--- src/rtl/uart_rx_axis_fifo.sv ---
// Byte buffer between the UART receiver and an AXI-Stream sink: first-word-fall-through
// FIFO with packet framing (delimiter / length limit) and sticky overflow accounting.
module uart_rx_axis_fifo #(
  parameter int unsigned          DATA_BITS = 8,
  parameter int unsigned          DEPTH     = 16,
  parameter bit                   USE_DELIM = 1'b1,
  parameter logic [DATA_BITS-1:0] DELIM     = DATA_BITS'('h0A),
  parameter int unsigned          MAX_PKT   = 64
) (
  input  logic                    clk,
  input  logic                    rst,
  input  logic [DATA_BITS-1:0]    rx_data,
  input  logic                    rx_valid,
  output logic [DATA_BITS-1:0]    m_axis_tdata,
  output logic                    m_axis_tvalid,
  input  logic                    m_axis_tready,
  output logic                    m_axis_tlast,
  output logic [$clog2(DEPTH):0]  fill_level,
  output logic                    overflow,
  input  logic                    ovf_clr,
  output logic [7:0]              drop_cnt
);

  localparam int unsigned ADDR_W = $clog2(DEPTH);
  localparam int unsigned CNT_W  = ADDR_W + 1;
  localparam int unsigned PKT_W  = (MAX_PKT > 1) ? $clog2(MAX_PKT) : 1;

  localparam logic [CNT_W-1:0] FULL_LVL = CNT_W'(DEPTH);
  localparam logic [PKT_W-1:0] PKT_LAST = PKT_W'((MAX_PKT > 0) ? MAX_PKT - 1 : 0);

  // Each entry carries the byte plus the tlast flag decided when it was pushed.
  logic [DATA_BITS:0]   mem_q [DEPTH];

  logic [ADDR_W-1:0]    wrPtr_q, wrPtr_d;
  logic [ADDR_W-1:0]    rdPtr_q, rdPtr_d;
  logic [CNT_W-1:0]     fillLevel_q, fillLevel_d;
  logic [PKT_W-1:0]     pktCnt_q, pktCnt_d;
  logic                 overflow_q, overflow_d;
  logic [7:0]           dropCnt_q, dropCnt_d;

  logic                 fifoEmpty;
  logic                 fifoFull;
  logic                 popEn;
  logic                 pushEn;
  logic                 dropEn;
  logic                 delimHit;
  logic                 lenHit;
  logic                 pushLast;
  logic [DATA_BITS:0]   headEntry;

  assign fifoEmpty = (fillLevel_q == '0);
  assign fifoFull  = (fillLevel_q == FULL_LVL);
  assign popEn     = !fifoEmpty && m_axis_tready;
  // A full FIFO still accepts a byte when the head leaves in the same cycle.
  assign pushEn    = rx_valid && (!fifoFull || popEn);
  assign dropEn    = rx_valid && fifoFull && !popEn;

  assign delimHit  = USE_DELIM && (rx_data == DELIM);
  assign lenHit    = (MAX_PKT != 0) && (pktCnt_q == PKT_LAST);
  assign pushLast  = delimHit || lenHit;

  always_comb begin
    wrPtr_d     = wrPtr_q;
    rdPtr_d     = rdPtr_q;
    fillLevel_d = fillLevel_q;
    pktCnt_d    = pktCnt_q;
    overflow_d  = overflow_q;
    dropCnt_d   = dropCnt_q;

    if (pushEn) begin
      wrPtr_d  = wrPtr_q + ADDR_W'(1);
      pktCnt_d = pushLast ? '0 : pktCnt_q + PKT_W'(1);
    end
    if (popEn) begin
      rdPtr_d = rdPtr_q + ADDR_W'(1);
    end

    case ({pushEn, popEn})
      2'b10:   fillLevel_d = fillLevel_q + CNT_W'(1);
      2'b01:   fillLevel_d = fillLevel_q - CNT_W'(1);
      default: fillLevel_d = fillLevel_q;
    endcase

    // A drop coinciding with a clear is counted as the first drop after the clear.
    if (ovf_clr) begin
      overflow_d = dropEn;
      dropCnt_d  = dropEn ? 8'd1 : 8'd0;
    end else if (dropEn) begin
      overflow_d = 1'b1;
      if (dropCnt_q != 8'hFF) begin
        dropCnt_d = dropCnt_q + 8'd1;
      end
    end
  end

  always_ff @(posedge clk or posedge rst) begin
    if (rst) begin
      wrPtr_q     <= '0;
      rdPtr_q     <= '0;
      fillLevel_q <= '0;
      pktCnt_q    <= '0;
      overflow_q  <= 1'b0;
      dropCnt_q   <= 8'd0;
    end else begin
      wrPtr_q     <= wrPtr_d;
      rdPtr_q     <= rdPtr_d;
      fillLevel_q <= fillLevel_d;
      pktCnt_q    <= pktCnt_d;
      overflow_q  <= overflow_d;
      dropCnt_q   <= dropCnt_d;
    end
  end

  always_ff @(posedge clk) begin
    if (pushEn) begin
      mem_q[wrPtr_q] <= {pushLast, rx_data};
    end
  end

  // Storage is not reset, so the head is masked to zero while the FIFO is empty.
  assign headEntry     = mem_q[rdPtr_q];
  assign m_axis_tvalid = !fifoEmpty;
  assign m_axis_tdata  = fifoEmpty ? '0 : headEntry[DATA_BITS-1:0];
  assign m_axis_tlast  = !fifoEmpty && headEntry[DATA_BITS];
  assign fill_level    = fillLevel_q;
  assign overflow      = overflow_q;
  assign drop_cnt      = dropCnt_q;

endmodule

--- config.mk ---
export PLATFORM = asap7
export DESIGN_NAME = uart_rx_axis_fifo
export DESIGN_NICKNAME = d
export VERILOG_FILES = /design/src/rtl/uart_rx_axis_fifo.sv
export SDC_FILE = /design/constraint.sdc
export NUM_CORES = 1
export LEC_CHECK = 0
export BUFFER_PORTS_ARGS = -buffer_cell BUFx2_ASAP7_75t_R
export CAP_MARGIN = 40
export CORE_ASPECT_RATIO = 1.5
export CORE_MARGIN = 1.2
export CORE_UTILIZATION = 30
export CORNER = BC
export CTS_CLUSTER_SIZE = 28
export DETAILED_ROUTE_END_ITERATION = 16
export GPL_ROUTABILITY_DRIVEN = 0
export GPL_TIMING_DRIVEN = 0
export PLACE_DENSITY = 0.43
export SYNTH_ARGS = -nofsm -noshare
export SYNTH_HDL_FRONTEND = slang
export SYNTH_SLANG_ARGS = --single-unit
export TNS_END_PERCENT = 10
--- constraint.sdc ---
# times in ps, capacitances in fF
create_clock -name clk -period 488 [get_ports clk]
set_input_delay 97.6 -clock clk [delete_from_list [all_inputs] [get_ports clk]]
set_output_delay 97.6 -clock clk [all_outputs]
set_load 5 [all_outputs]
==> summary by stage, run 1 <==
Synth
The mapped netlist covers 123 um^2. By area, the combinational part of the netlist is dominated by compound AO/OA/AOI/OAI gates. After Yosys synthesis, full adders, half adders and majority gates account for 0.332% of the synthesized area.

The fraction of synthesis flops using an asynchronous set or reset pin is 16.3%. The share of the yosys chip area belonging to registers is 42.8%. The area fraction in compound gates after synthesis is 24.1%. Of the total synthesized cell area, the portion taken by XOR and XNOR cells is 1.17%. Counting distinct cell types in the post-synthesis netlist gives 34.

Synthesis produced 960 cells. The flip-flop cell with the highest count after synthesis is DFFHQNx1. The total of warnings raised by yosys is 1. The average instance in the mapped netlist occupies 0.128 um^2. After Yosys synthesis, and, or, nand and nor cells account for 22.6% of the synthesized area. After synthesis the netlist holds a flip-flop and latch count of 172.

Finish
The antenna diode instance count is 0. Fill cells in the final layout number 2009. The area taken by flip-flops and latches is 52.6 um^2.

In the final layout, the multi-input gates occupy 59.3 um^2. The utilization after layout is 34.4%. The final layout contains 1049 nets. The final non-filler cell area is 139 um^2.

The area growth from synthesis to layout is 13.4%. The share of layout cells above drive strength 1 is 29.2%.

STA
At the pin with the least slew margin, the transition time is 83.6 ps. The final setup violation count is 0. Measured against its own limit, the worst slew margin works out to 73.9%.

The final critical-path required period is 399 ps. The final count of pins violating max slew is 0. After routing, the total negative slack on setup checks comes to 0 ps. The clock arrives with 9.13 ps of skew. The share of the clock period used by the worst path is 81.9%. Derived from the worst setup path, the maximum achievable clock frequency is 2500 MHz. Setup repair after global routing left no endpoint under its margin. The number of hold-slack violations in the final timing report is 0.

Worst setup path
The worst setup path is launched from a flip-flop. Grouping stages by cell kind, the critical path spends the most delay in buffers and inverters. The register-to-register setup slack is 174 ps.

The endpoint type of the worst setup path is an output pin. The standard cell with the maximum stage delay on the critical path is DFFASRHQNx1. The type of the setup path with the least slack is flip-flop to output pin. The endpoint of the most critical register-to-register path is fill_level[3].

At the worst endpoint, the required time is 390 ps. The signal on the critical path passes through BUFx2, BUFx2, NAND2x1, OA211x2, OR4x1, AO221x1, BUFx2. The number of buffer and inverter instances along the worst setup path is 3. Counting cells, the worst reg-to-reg path comes to 10. Counting stages on the worst path, the most repeated cell is BUFx2. The source of the worst register-to-register timing path is fill_level[4]. The highest cell delay on the worst timing path is 48 ps. At the worst endpoint, the arrival time is 302 ps. In this run the worst path has a maximum fanout of 10.

Global route
The first-pass GRT wire length is 5.03 mm. After global routing the overflow that remains totals 0. Global routing used 8.22% of the available tracks.

Entering global routing, the biggest net connects 19 pins. The number of global-route vias before repair is 7783.

Floorplan
Measured along the x axis, the die boundary spans 18.9 um. The area of the placeable core is 405 um^2. Measured along the y axis, the die boundary spans 27.2 um. The effective utilization at floorplan is 30.4%.

Row generation in the floorplan step produced 91 rows. For this design the top-level I/O count stands at 37. The floorplan step defined a die boundary enclosing 515 um^2.

Clock network
Post-CTS repair changed the size of 0 cells. The clock-pin slew reported for the worst setup and hold paths after clock tree synthesis is 11 ps. Counting the buffers created by CTS gives 17. Clock tree synthesis selected as its root buffer the cell BUFx8. After clock tree synthesis, the setup repair step added 0 buffers. The clock net sink count is 172. The clock tree buffer depth is 2. TritonCTS built the clock tree. The post-cts hold buffer count is 0. The H-tree depth reported by CTS is 4. The latest clock arrival within the worst-skew pair is 64 ps.

Route
The total routed wirelength is 3.55 mm. After detailed routing, the average wire length per cell comes to 2.89 um. Dividing the detail-routed via count by the number of cells gives 7.36. The number of design rule violations left after detail routing is 0. The remaining number of nets flagged by the antenna check after routing is 0.

Across all layers, the routed design uses 9040 vias. Before antenna repair, the detailed router went through 4 iterations. The violation count after the first detailed-routing iteration is 181.

Pwr
The worst ir drop on vdd is 0.00650 V. The total power after layout is 3.32 mW. In this run the power density over the cells is 23800 nW/um^2. The static leakage is 83.2 nW.

Min path
For hold timing, the worst endpoint is drop_cnt[7]. The worst hold path begins at ovf_clr. Along the worst hold path, the cell count comes to 2.

The worst hold path belongs to the class input port to flip-flop.

Flow run
The max-capacitance violation count is 0.

Placed design
In this run the cell area measured after placement is 132 um^2. After legalization and detailed placement, the total HPWL measured 2.57 mm. The count of port buffers added during placement is 27.

Outcome
The run finished with clean final reports.
[cell usage after synthesis (20+ instances only)]
library cell,number,area share (%)
DFFHQNx1,144,34
AO21x1,122,8.7
NAND2x1,112,8.0
INVx1,107,3.8
OA21x2,70,5.8
NOR2x1,66,4.7
OA211x2,65,6.2
BUFx2,60,3.6
AND4x1,32,2.7
AND3x1,28,2.0
DFFASRHQNx1,28,8.6
OR4x1,20,1.7
[flip-flops by register name, indices dropped and copies added, names as in the netlist]
register / flops
mem_q: 144
drop_cnt: 8
pktCnt_q: 6
fill_level: 5
rdPtr_q: 4
wrPtr_q: 4
overflow: 1
[cells by family after synthesis]
logic type	after synthesis
AND/OR/NAND/NOR	302
adder cells (fa/ha/maj)	2
AO/OA/AOI/OAI	289
XOR/XNOR	9
buffers and inverters	185
flip-flops	172
other	1
[cell usage in the layout, fill, tap and decap left out, drive strengths merged]
cell and count:
DFFASRHQN 28, OR5 2, AND3 28, OA211 65, OR3 12, BUF 130, TIEHI 28, OA21 70
AND4 32, NAND3 3, OAI21 9, AO32 1, OR2 4, NAND2 114, FA 2, AO21 122
XOR2 2, AOI21 6, AO22 2, AND5 3, AO221 11, AOI211 3, NOR2 66, XNOR2 7
OR4 20, DFFHQN 144, AND2 18, INV 115
[final cells by class]
type / count / share of cell area (%)
inverters: 108 / 3.40
clock inverters: 7 / 0.398
clock buffers: 25 / 5.14
repair buffers: 28 / 1.60
flip-flops and latches: 172 / 37.7
well taps: 182 / 3.81
multi-input cells: 602 / 42.6
plain buffers: 77 / 4.46
tie cells: 28 / 0.879
[report_power, final]
group | switching (mW) | internal [mW] | total, mW
combinational | 0.766 | 0.713 | 1.48
sequential | 0.182 | 0.991 | 1.17
clock | 0.244 | 0.425 | 0.669
[worst max-delay path by stage]
stage                       start         endpoint  slack (ps)  cells after the start
global placement         rx_valid    fill_level[3]         133                     11
finish                 rdPtr_q[1]  m_axis_tdata[2]          89                      7
CTS                    rdPtr_q[1]  m_axis_tdata[2]          88                      7
global route        fill_level[4]  m_axis_tdata[5]          79                      6
floorplan                rx_valid    fill_level[3]         154                     11
detailed placement       rx_valid    fill_level[3]         132                     11
[per-stage QoR]
| step | hold WS [ps] | cells | worst slack [ps] |
|---|---|---|---|
| final | 43.0 | 1229 | 88.5 |
| after global routing | 40.6 | 1229 | 78.9 |
| after CTS | 39.2 | 1229 | 88.0 |
| after detailed placement | 42.9 | 1197 | 132 |
| after global placement | 43.5 | 1196 | 133 |
| after floorplan | 39.8 | 987 | 154 |
[layer usage]
| layer | wire length (um) | GRT usage (%) |
|---|---|---|
| M2 | 1440 | 18.1 |
| M3 | 1900 | 18.3 |
| M4 | 163 | 1.57 |
| M5 | 48 | 1.61 |
| M6 | 0 | 0 |
| M7 | 0 | 0 |
Note: power is estimated with default switching activity, not from simulation.
==> run 2, diff against run 1 <==
Settings changed: ABC_AREA set to 1, PLACE_DENSITY 0.43 to 0.44.
Clock period 488 ps to 320 ps, I/O delays scaled along.
==> summary by stage, run 2 <==
Outcome
The run finished, with violations left. The final reports fail on setup timing.

Placed design
The number of instances in the placed design is 1276. The count of port buffers added during placement is 36. The worst-case setup slack after placement is 26.2 ps. The placed wire-length estimate after detailed placement is 2.83 mm.

In this run the cell area measured after placement is 142 um^2.

Synth
The post-synthesis cell area is 132 um^2. Summed over all instances, the cell type with the most area after synthesis is DFFHQNx1. Synthesis produced 1024 cells. Ranked by instance count, the synthesized netlist is headed by 149 x AO21x1, 144 x DFFHQNx1, 105 x OA21x2, 98 x NAND2x1, 90 x INVx1. Sorting the synthesized cells by area gives the leading types as DFFHQNx1 32%, AO21x1 9.9%, OA21x2 8.1%, DFFASRHQNx1 8.0%, OAI21x1 6.5%.

The post-synthesis cell type count is 30. The fraction of synthesized cell area in xor and xnor cells is 1.34%. The most used standard cell by instance count after synthesis is AO21x1.

For this run, the leading register cell type out of synthesis is DFFHQNx1. In this run the mean area of a mapped cell was 0.129 um^2. Counting flops with an async set or reset pin after synthesis yields a share of 16.3%. The share of the yosys chip area belonging to registers is 39.8%. Summing the areas of all fa, ha and maj instances in the mapped netlist gives 0.309% of the synthesized area. The portion of synthesized cell area occupied by the leading cell type is 31.8%.

The number of synthesized register bits is 172. For this run, the number of Yosys warnings is 1. The synthesized netlist devotes 30.0% of its cell area to compound gates. The main combinational cell family by area after synthesis is compound AO/OA/AOI/OAI gates.

The synthesized netlist devotes 19.9% of its cell area to simple gates.

Worst setup path
The largest fanout of any net on the critical path is 5. At the worst endpoint, the required time is 256 ps. The worst setup path is launched from a flip-flop. STA puts the critical path data arrival time at 258 ps. The type of the setup path with the least slack is flip-flop to output pin.

The endpoint type of the worst setup path is an output pin.

Clock network
TritonCTS built the clock tree. The clock tree buffer depth is 2. The root buffer cell chosen for the clock tree is BUFx8. Counting the buffers created by CTS gives 17. The H-tree depth reported by CTS is 4. The clock net sink count is 172.

Clock latency on the worst-skew pair, taken at its later pin, is 62 ps. The clock-pin slew reported for the worst setup and hold paths after clock tree synthesis is 12 ps.

Global route
The pin count of the biggest net entering global routing is 18. The number of global-route vias before repair came to 8493. After global routing the overflow that remains totals 0. The first global-routing pass estimated 5.53 mm of wire.

The overall track demand over capacity in global routing is 8.58%.

Flow run
The max-capacitance violation count is 0.

Pwr
The total power after layout is 5.61 mW. Power spread over the standard cell area amounts to 36900 nW/um^2. The worst-case IR drop observed on VDD is 0.00713 V. The static leakage is 87.2 nW.

Finish
The number of standard cells in the final layout excluding fillers is 1317. Summing all non-filler instances in the final layout gives an area of 152 um^2. In the layout the commonest cells are 148 x AO21x1, 144 x DFFHQNx1, 105 x OA21x2. The register with the most flip-flops in the layout has 144 of them. The antenna diode instance count is 0. The most common cell after layout, fill and taps aside is AO21x1. The post-layout net count is 1131. Relative to the synthesized area, the layout overhead comes to 15.1%. The share of layout cells above drive strength 1 is 26.5%.

Cells fill 35.1% of the core in the end. The register bank with the most flops is mem_q.

STA
On the final layout, the worst clock skew is 5.38 ps. At the pin with the least slew margin, the transition time is 97.8 ps. Setup violations remaining at the end of the flow were counted as 4. The total negative slack is -5.66 ps.

The tightest hold margin is 12.1 ps. The number of hold-slack violations in the final timing report is 0. The final count of pins violating max slew is 0. The minimum setup slack in the final design is -1.96 ps. The final critical-path required period is 322 ps.

Setup repair after global routing could not meet its margin everywhere. The headroom to the max-slew limit is 69.4%. Static timing analysis puts the maximum clock frequency at 3110 MHz. In the finished design, the share of the clock period the worst path needs comes to 101%.

Floorplan
For this configuration, the core starts out at a cell density of 30.5%. The die is 19.5 um wide. The die area is 549 um^2. The floorplan step set the die height to 28.1 um.

In this run the core area contains 94 standard-cell rows. During I/O placement, the number of pins put on the boundary was 37. The area of the placeable core is 433 um^2.

Min path
The min-delay analysis places its worst path in the category input port to flip-flop.

Route
In this run, the number of DRC markers left after iteration 0 of detailed routing was 169. The count of nets left with antenna violations once routing finished came out at 0. The routed design has 3.89 mm of wire. The post-route M2 wirelength is 1.45 mm. Dividing the detail-routed wire length by the instance count gives 2.96 um. The total M4 wirelength after detailed routing is 149 um. The mean number of vias per cell is 7.10. The detailed-route via count is 9346. The total M3 wirelength after detailed routing is 2.22 mm.

The pre-antenna-repair detailed-routing pass consisted of 3 iterations. In the routed design, unresolved DRC markers number 0.
==> run 2: power breakdown <==
group	internal (mW)	switching (mW)
combinational	1.29	1.58
clock	0.653	0.372
sequential	1.46	0.253
total	3.40	2.21
==> run 2: final timing paths <==
path / slack, ps / from / to / depth (start not counted)
worst max-delay path: -2 / rdPtr_q[0] / m_axis_tdata[3] / 10
worst min-delay path: 12 / ovf_clr / drop_cnt[7] / 2
worst max register to register: 38 / fill_level[0] / fill_level[3] / 11
worst min register to register: 39 / pktCnt_q[5] / pktCnt_q[5] / 1
max in group asynchronous: 238 / rst / rdPtr_q[3] / 3
min in group asynchronous: 20 / rst / drop_cnt[1] / 2
==> run 2: logic make-up after synthesis <==
| family | Yosys count |
|---|---|
| AOI/OAI and AO/OA | 389 |
| xor gates and xnor gates | 11 |
| adders and majority gates | 2 |
| buffers and inverters | 174 |
| DFF | 172 |
| other | 1 |
| and+or+nand+nor | 275 |
==> run 2: worst max-delay path, stage by stage, from the launching register on <==
cell	delay, ps
DFFASRHQNx1	42
BUFx6f	17
INVx5	6
BUFx4f	16
BUFx12f	14
AO21x1	16
AO21x1	21
AOI21x1	15
OAI21x1	9
AOI21x1	14
BUFx3	21
==> run 2: timing repair <==
| action | 4_1_cts | 5_1_grt |
|---|---|---|
| setup buffers | 5 | 1 |
| hold buffers | 0 | 0 |
| setup endpoints to repair | 9 | 9 |
| pin swaps | 9 | 9 |
| resized for setup | 57 | 8 |
| gates cloned | 3 | 0 |
==> run 2: layer usage <==
layer	track usage, %	vias up	share of wire, %
M1	-	3601	-
M2	17.2	5398	37
M3	20.2	299	57
M4	1.66	48	3.8
M5	2.02	0	2.0
M6	0	0	0
M7	0	-	0
==> run 2: cell type report <==
class | count | area [um^2]
repair buffers | 46 | 4.04
tie cells | 28 | 1.22
clock inverters | 7 | 0.539
plain buffers | 83 | 8.70
fillers | 2168 | 281
flip-flops and latches | 172 | 52.6
clock buffers | 25 | 7.19
well taps | 188 | 5.48
multi-input cells | 677 | 68.2
inverters | 91 | 4.10
==> run 3, diff against run 2 <==
==> constraint.sdc (replaced) <==
# times in ps, capacitances in fF
create_clock -name clk -period 320 [get_ports clk]
set_input_delay 48 -clock clk [delete_from_list [all_inputs] [get_ports clk]]
set_output_delay 48 -clock clk [all_outputs]
set_load 5 [all_outputs]
==> summary by stage, run 3 (synthesized netlist as in run 2, its figures left out) <==
STA
The final count of pins violating max slew was 0. Hold is met by 3.30 ps. In the final timing run, aggregate negative setup slack is 0 ps. The worst-case clock skew is 6.15 ps.

The minimum setup slack in the final design is 6.87 ps. The number of hold-slack violations in the final timing report was 0. The headroom to the max-slew limit is 69.2%. Setup violations remaining at the end of the flow were counted as 0. The measured slew at the worst slew-check pin is 98.7 ps. Setup repair after global routing could not meet its margin everywhere. The final critical path takes up 97.9% of the cycle. The final critical-path required period is 313 ps. The maximum clock frequency is 3190 MHz.

Route
The number of design rule violations left after detail routing is 0. The first detailed-routing pass ran for 2 iterations. The violation count after the first detailed-routing iteration is 157. The final layout contains routed wiring with a total length of 3.88 mm. The average wire per standard cell is 2.96 um. The remaining number of nets flagged by the antenna check after routing is 0.

The detailed-route via count is 9478. Summed over all nets, wire length on M4 after detailed routing comes to 146 um. The post-route M2 wirelength is 1.44 mm.

The total M3 wirelength after detailed routing is 2.21 mm. In the routed layout, each cell is associated on average with a via count of 7.24.

Pwr
The net load switching power is 2.19 mW. Combinational logic is responsible for 50.3% of the overall power. After layout, the design draws a total of 5.51 mW. The cell-internal power is 3.32 mW. In this run switching power makes up 39.7% of total power. Dividing total power by cell area gives a power density of 36700 nW/um^2.

IR analysis of the VDD net gives a maximum drop of 0.00672 V. The power share of the clock group is 18.6%. Sequential cells burn 31.1% of the power.

The analysis attributes to cell leakage a power of 85.3 nW.

Finish
Relative to the synthesized area, the layout overhead comes to 13.7%. The post-layout net count is 1124. The register with the most flip-flops in the layout has 144 of them.

The library cell used most frequently in the layout, excluding fill and tap cells, is AO21x1. In the layout the commonest cells are 149 x AO21x1, 144 x DFFHQNx1, 105 x OA21x2. After the flow finishes, the layout carries non-filler instances totaling 1310.

The post-route netlist has 25.9% of its cells at a drive strength greater than 1. The repair_antennas step left the layout with diodes totalling 0. The register bank with the most flops is mem_q.

Clock network
The tree is rooted in a BUFx8. The clock net sink count is 172. After clock tree synthesis, the clock-pin slew on the worst setup and hold paths is 11 ps. The TritonCTS clock tree is done. The later pin in the worst-skew pair is clocked with a latency of 62 ps. The clock passes through at most 2 buffers. The number of clock buffers inserted by TritonCTS is 17.

CTS built an H-tree with a depth of 4.

Floorplan
The effective utilization at floorplan is 30.5%. The total area inside the core boundary comes to 433 um^2. The y dimension of the die is 28.1 um. The number of top-level design ports is 37. The horizontal die dimension is 19.5 um. The die covers 549 um^2. The number of placement rows is 94.

Outcome
The flow ran to the end, and the final reports show no timing, DRC or antenna violations.

Worst setup path
STA classifies the critical path endpoint as an output pin. The type of the setup path with the least slack is flip-flop to output pin. The kind of launch point of the worst setup path is a flip-flop. The required time reported for the critical path endpoint is 272 ps. For the worst setup path, the data arrival time is 265 ps. Of all nets on the critical path, the largest fanout is 10.

Placed design
The placed wire-length estimate after detailed placement is 2.83 mm. Buffers placed on the I/O ports in this run total 36. The number of instances in the placed design is 1276. The worst-case setup slack after placement is 39.9 ps.

Min path
The path category of the worst min-delay check is input port to async pin.

Flow run
The max-capacitance violation count is 0.

Global route
The number of global-route vias before repair is 8450. The pin count of the biggest net entering global routing is 18. The total overflow left after global routing is 0. The first-pass GRT wire length is 5.49 mm. The overall track demand over capacity in global routing is 8.52%.
## run 3: cell types whose count changed in the layout (fill, tap and decap cells not counted), moves of 3 or more
cell     change
BUFx4f       -5
BUFx2       +10
BUFx3        -3
BUFx12f      -3
BUFx6f       -6
## run 3: metal layers
layer	vias to the layer above	share of wire [%]	GRT usage [%]
M4	47	3.8	1.66
M2	5525	37	17.0
M6	0	0	0
M1	3587	-	-
M5	0	2.0	2.02
M7	-	0	0
M3	319	57	20.0
## run 3: path summary, 6_finish.rpt
check	from	to	slack, ps	depth (start not counted)
worst min register to register	pktCnt_q[5]	pktCnt_q[5]	39	1
max in group asynchronous	rst	rdPtr_q[3]	254	3
worst max register to register	fill_level[0]	fill_level[3]	38	11
min in group clk	ovf_clr	drop_cnt[7]	6	3
worst max-delay path	rdPtr_q[1]	m_axis_tdata[2]	7	8
worst min-delay path	rst	drop_cnt[1]	3	2
## run 3: critical path, stage by stage, from the launching register on
cell         delay, ps
DFFASRHQNx1         51
BUFx3               26
BUFx3               23
AO21x1              20
AO21x1              21
AOI21x1             17
OAI21x1             10
AOI21x1             12
BUFx3               20
## run 3: timing repair
item,CTS,global route
gates resized for setup,22,7
hold buffers,1,0
endpoints found under the hold margin,1,0
endpoints found under the setup margin,9,9
gates cloned,0,1
setup buffers,0,0
pin swaps,0,3
## run 3: stage by stage
step,cell area [um^2],utilization (%)
2_1_floorplan,133,-
3_3_place_gp,141,32.7
3_5_place_dp,142,32.7
4_1_cts,150,34.6
5_1_grt,150,34.7
6_report,150,34.7
## run 3: layout make-up
class	instances	area (um^2)
fillers	2163	283
multi-input cells	677	68.2
flip-flops and latches	172	52.6
plain buffers	83	7.84
clock buffers	25	7.19
well taps	188	5.48
inverters	91	4.05
repair buffers	39	3.12
tie cells	28	1.22
clock inverters	7	0.539
## run 3: power groups by stage
stage	Clock, mW	Combinational, mW	Sequential, mW
after detailed placement	0	2.71	1.74
after floorplan	0	2.27	1.70
after global routing	1.06	2.88	1.74
after CTS	1.04	2.76	1.72
final	1.02	2.77	1.71
after global placement	0	2.71	1.74
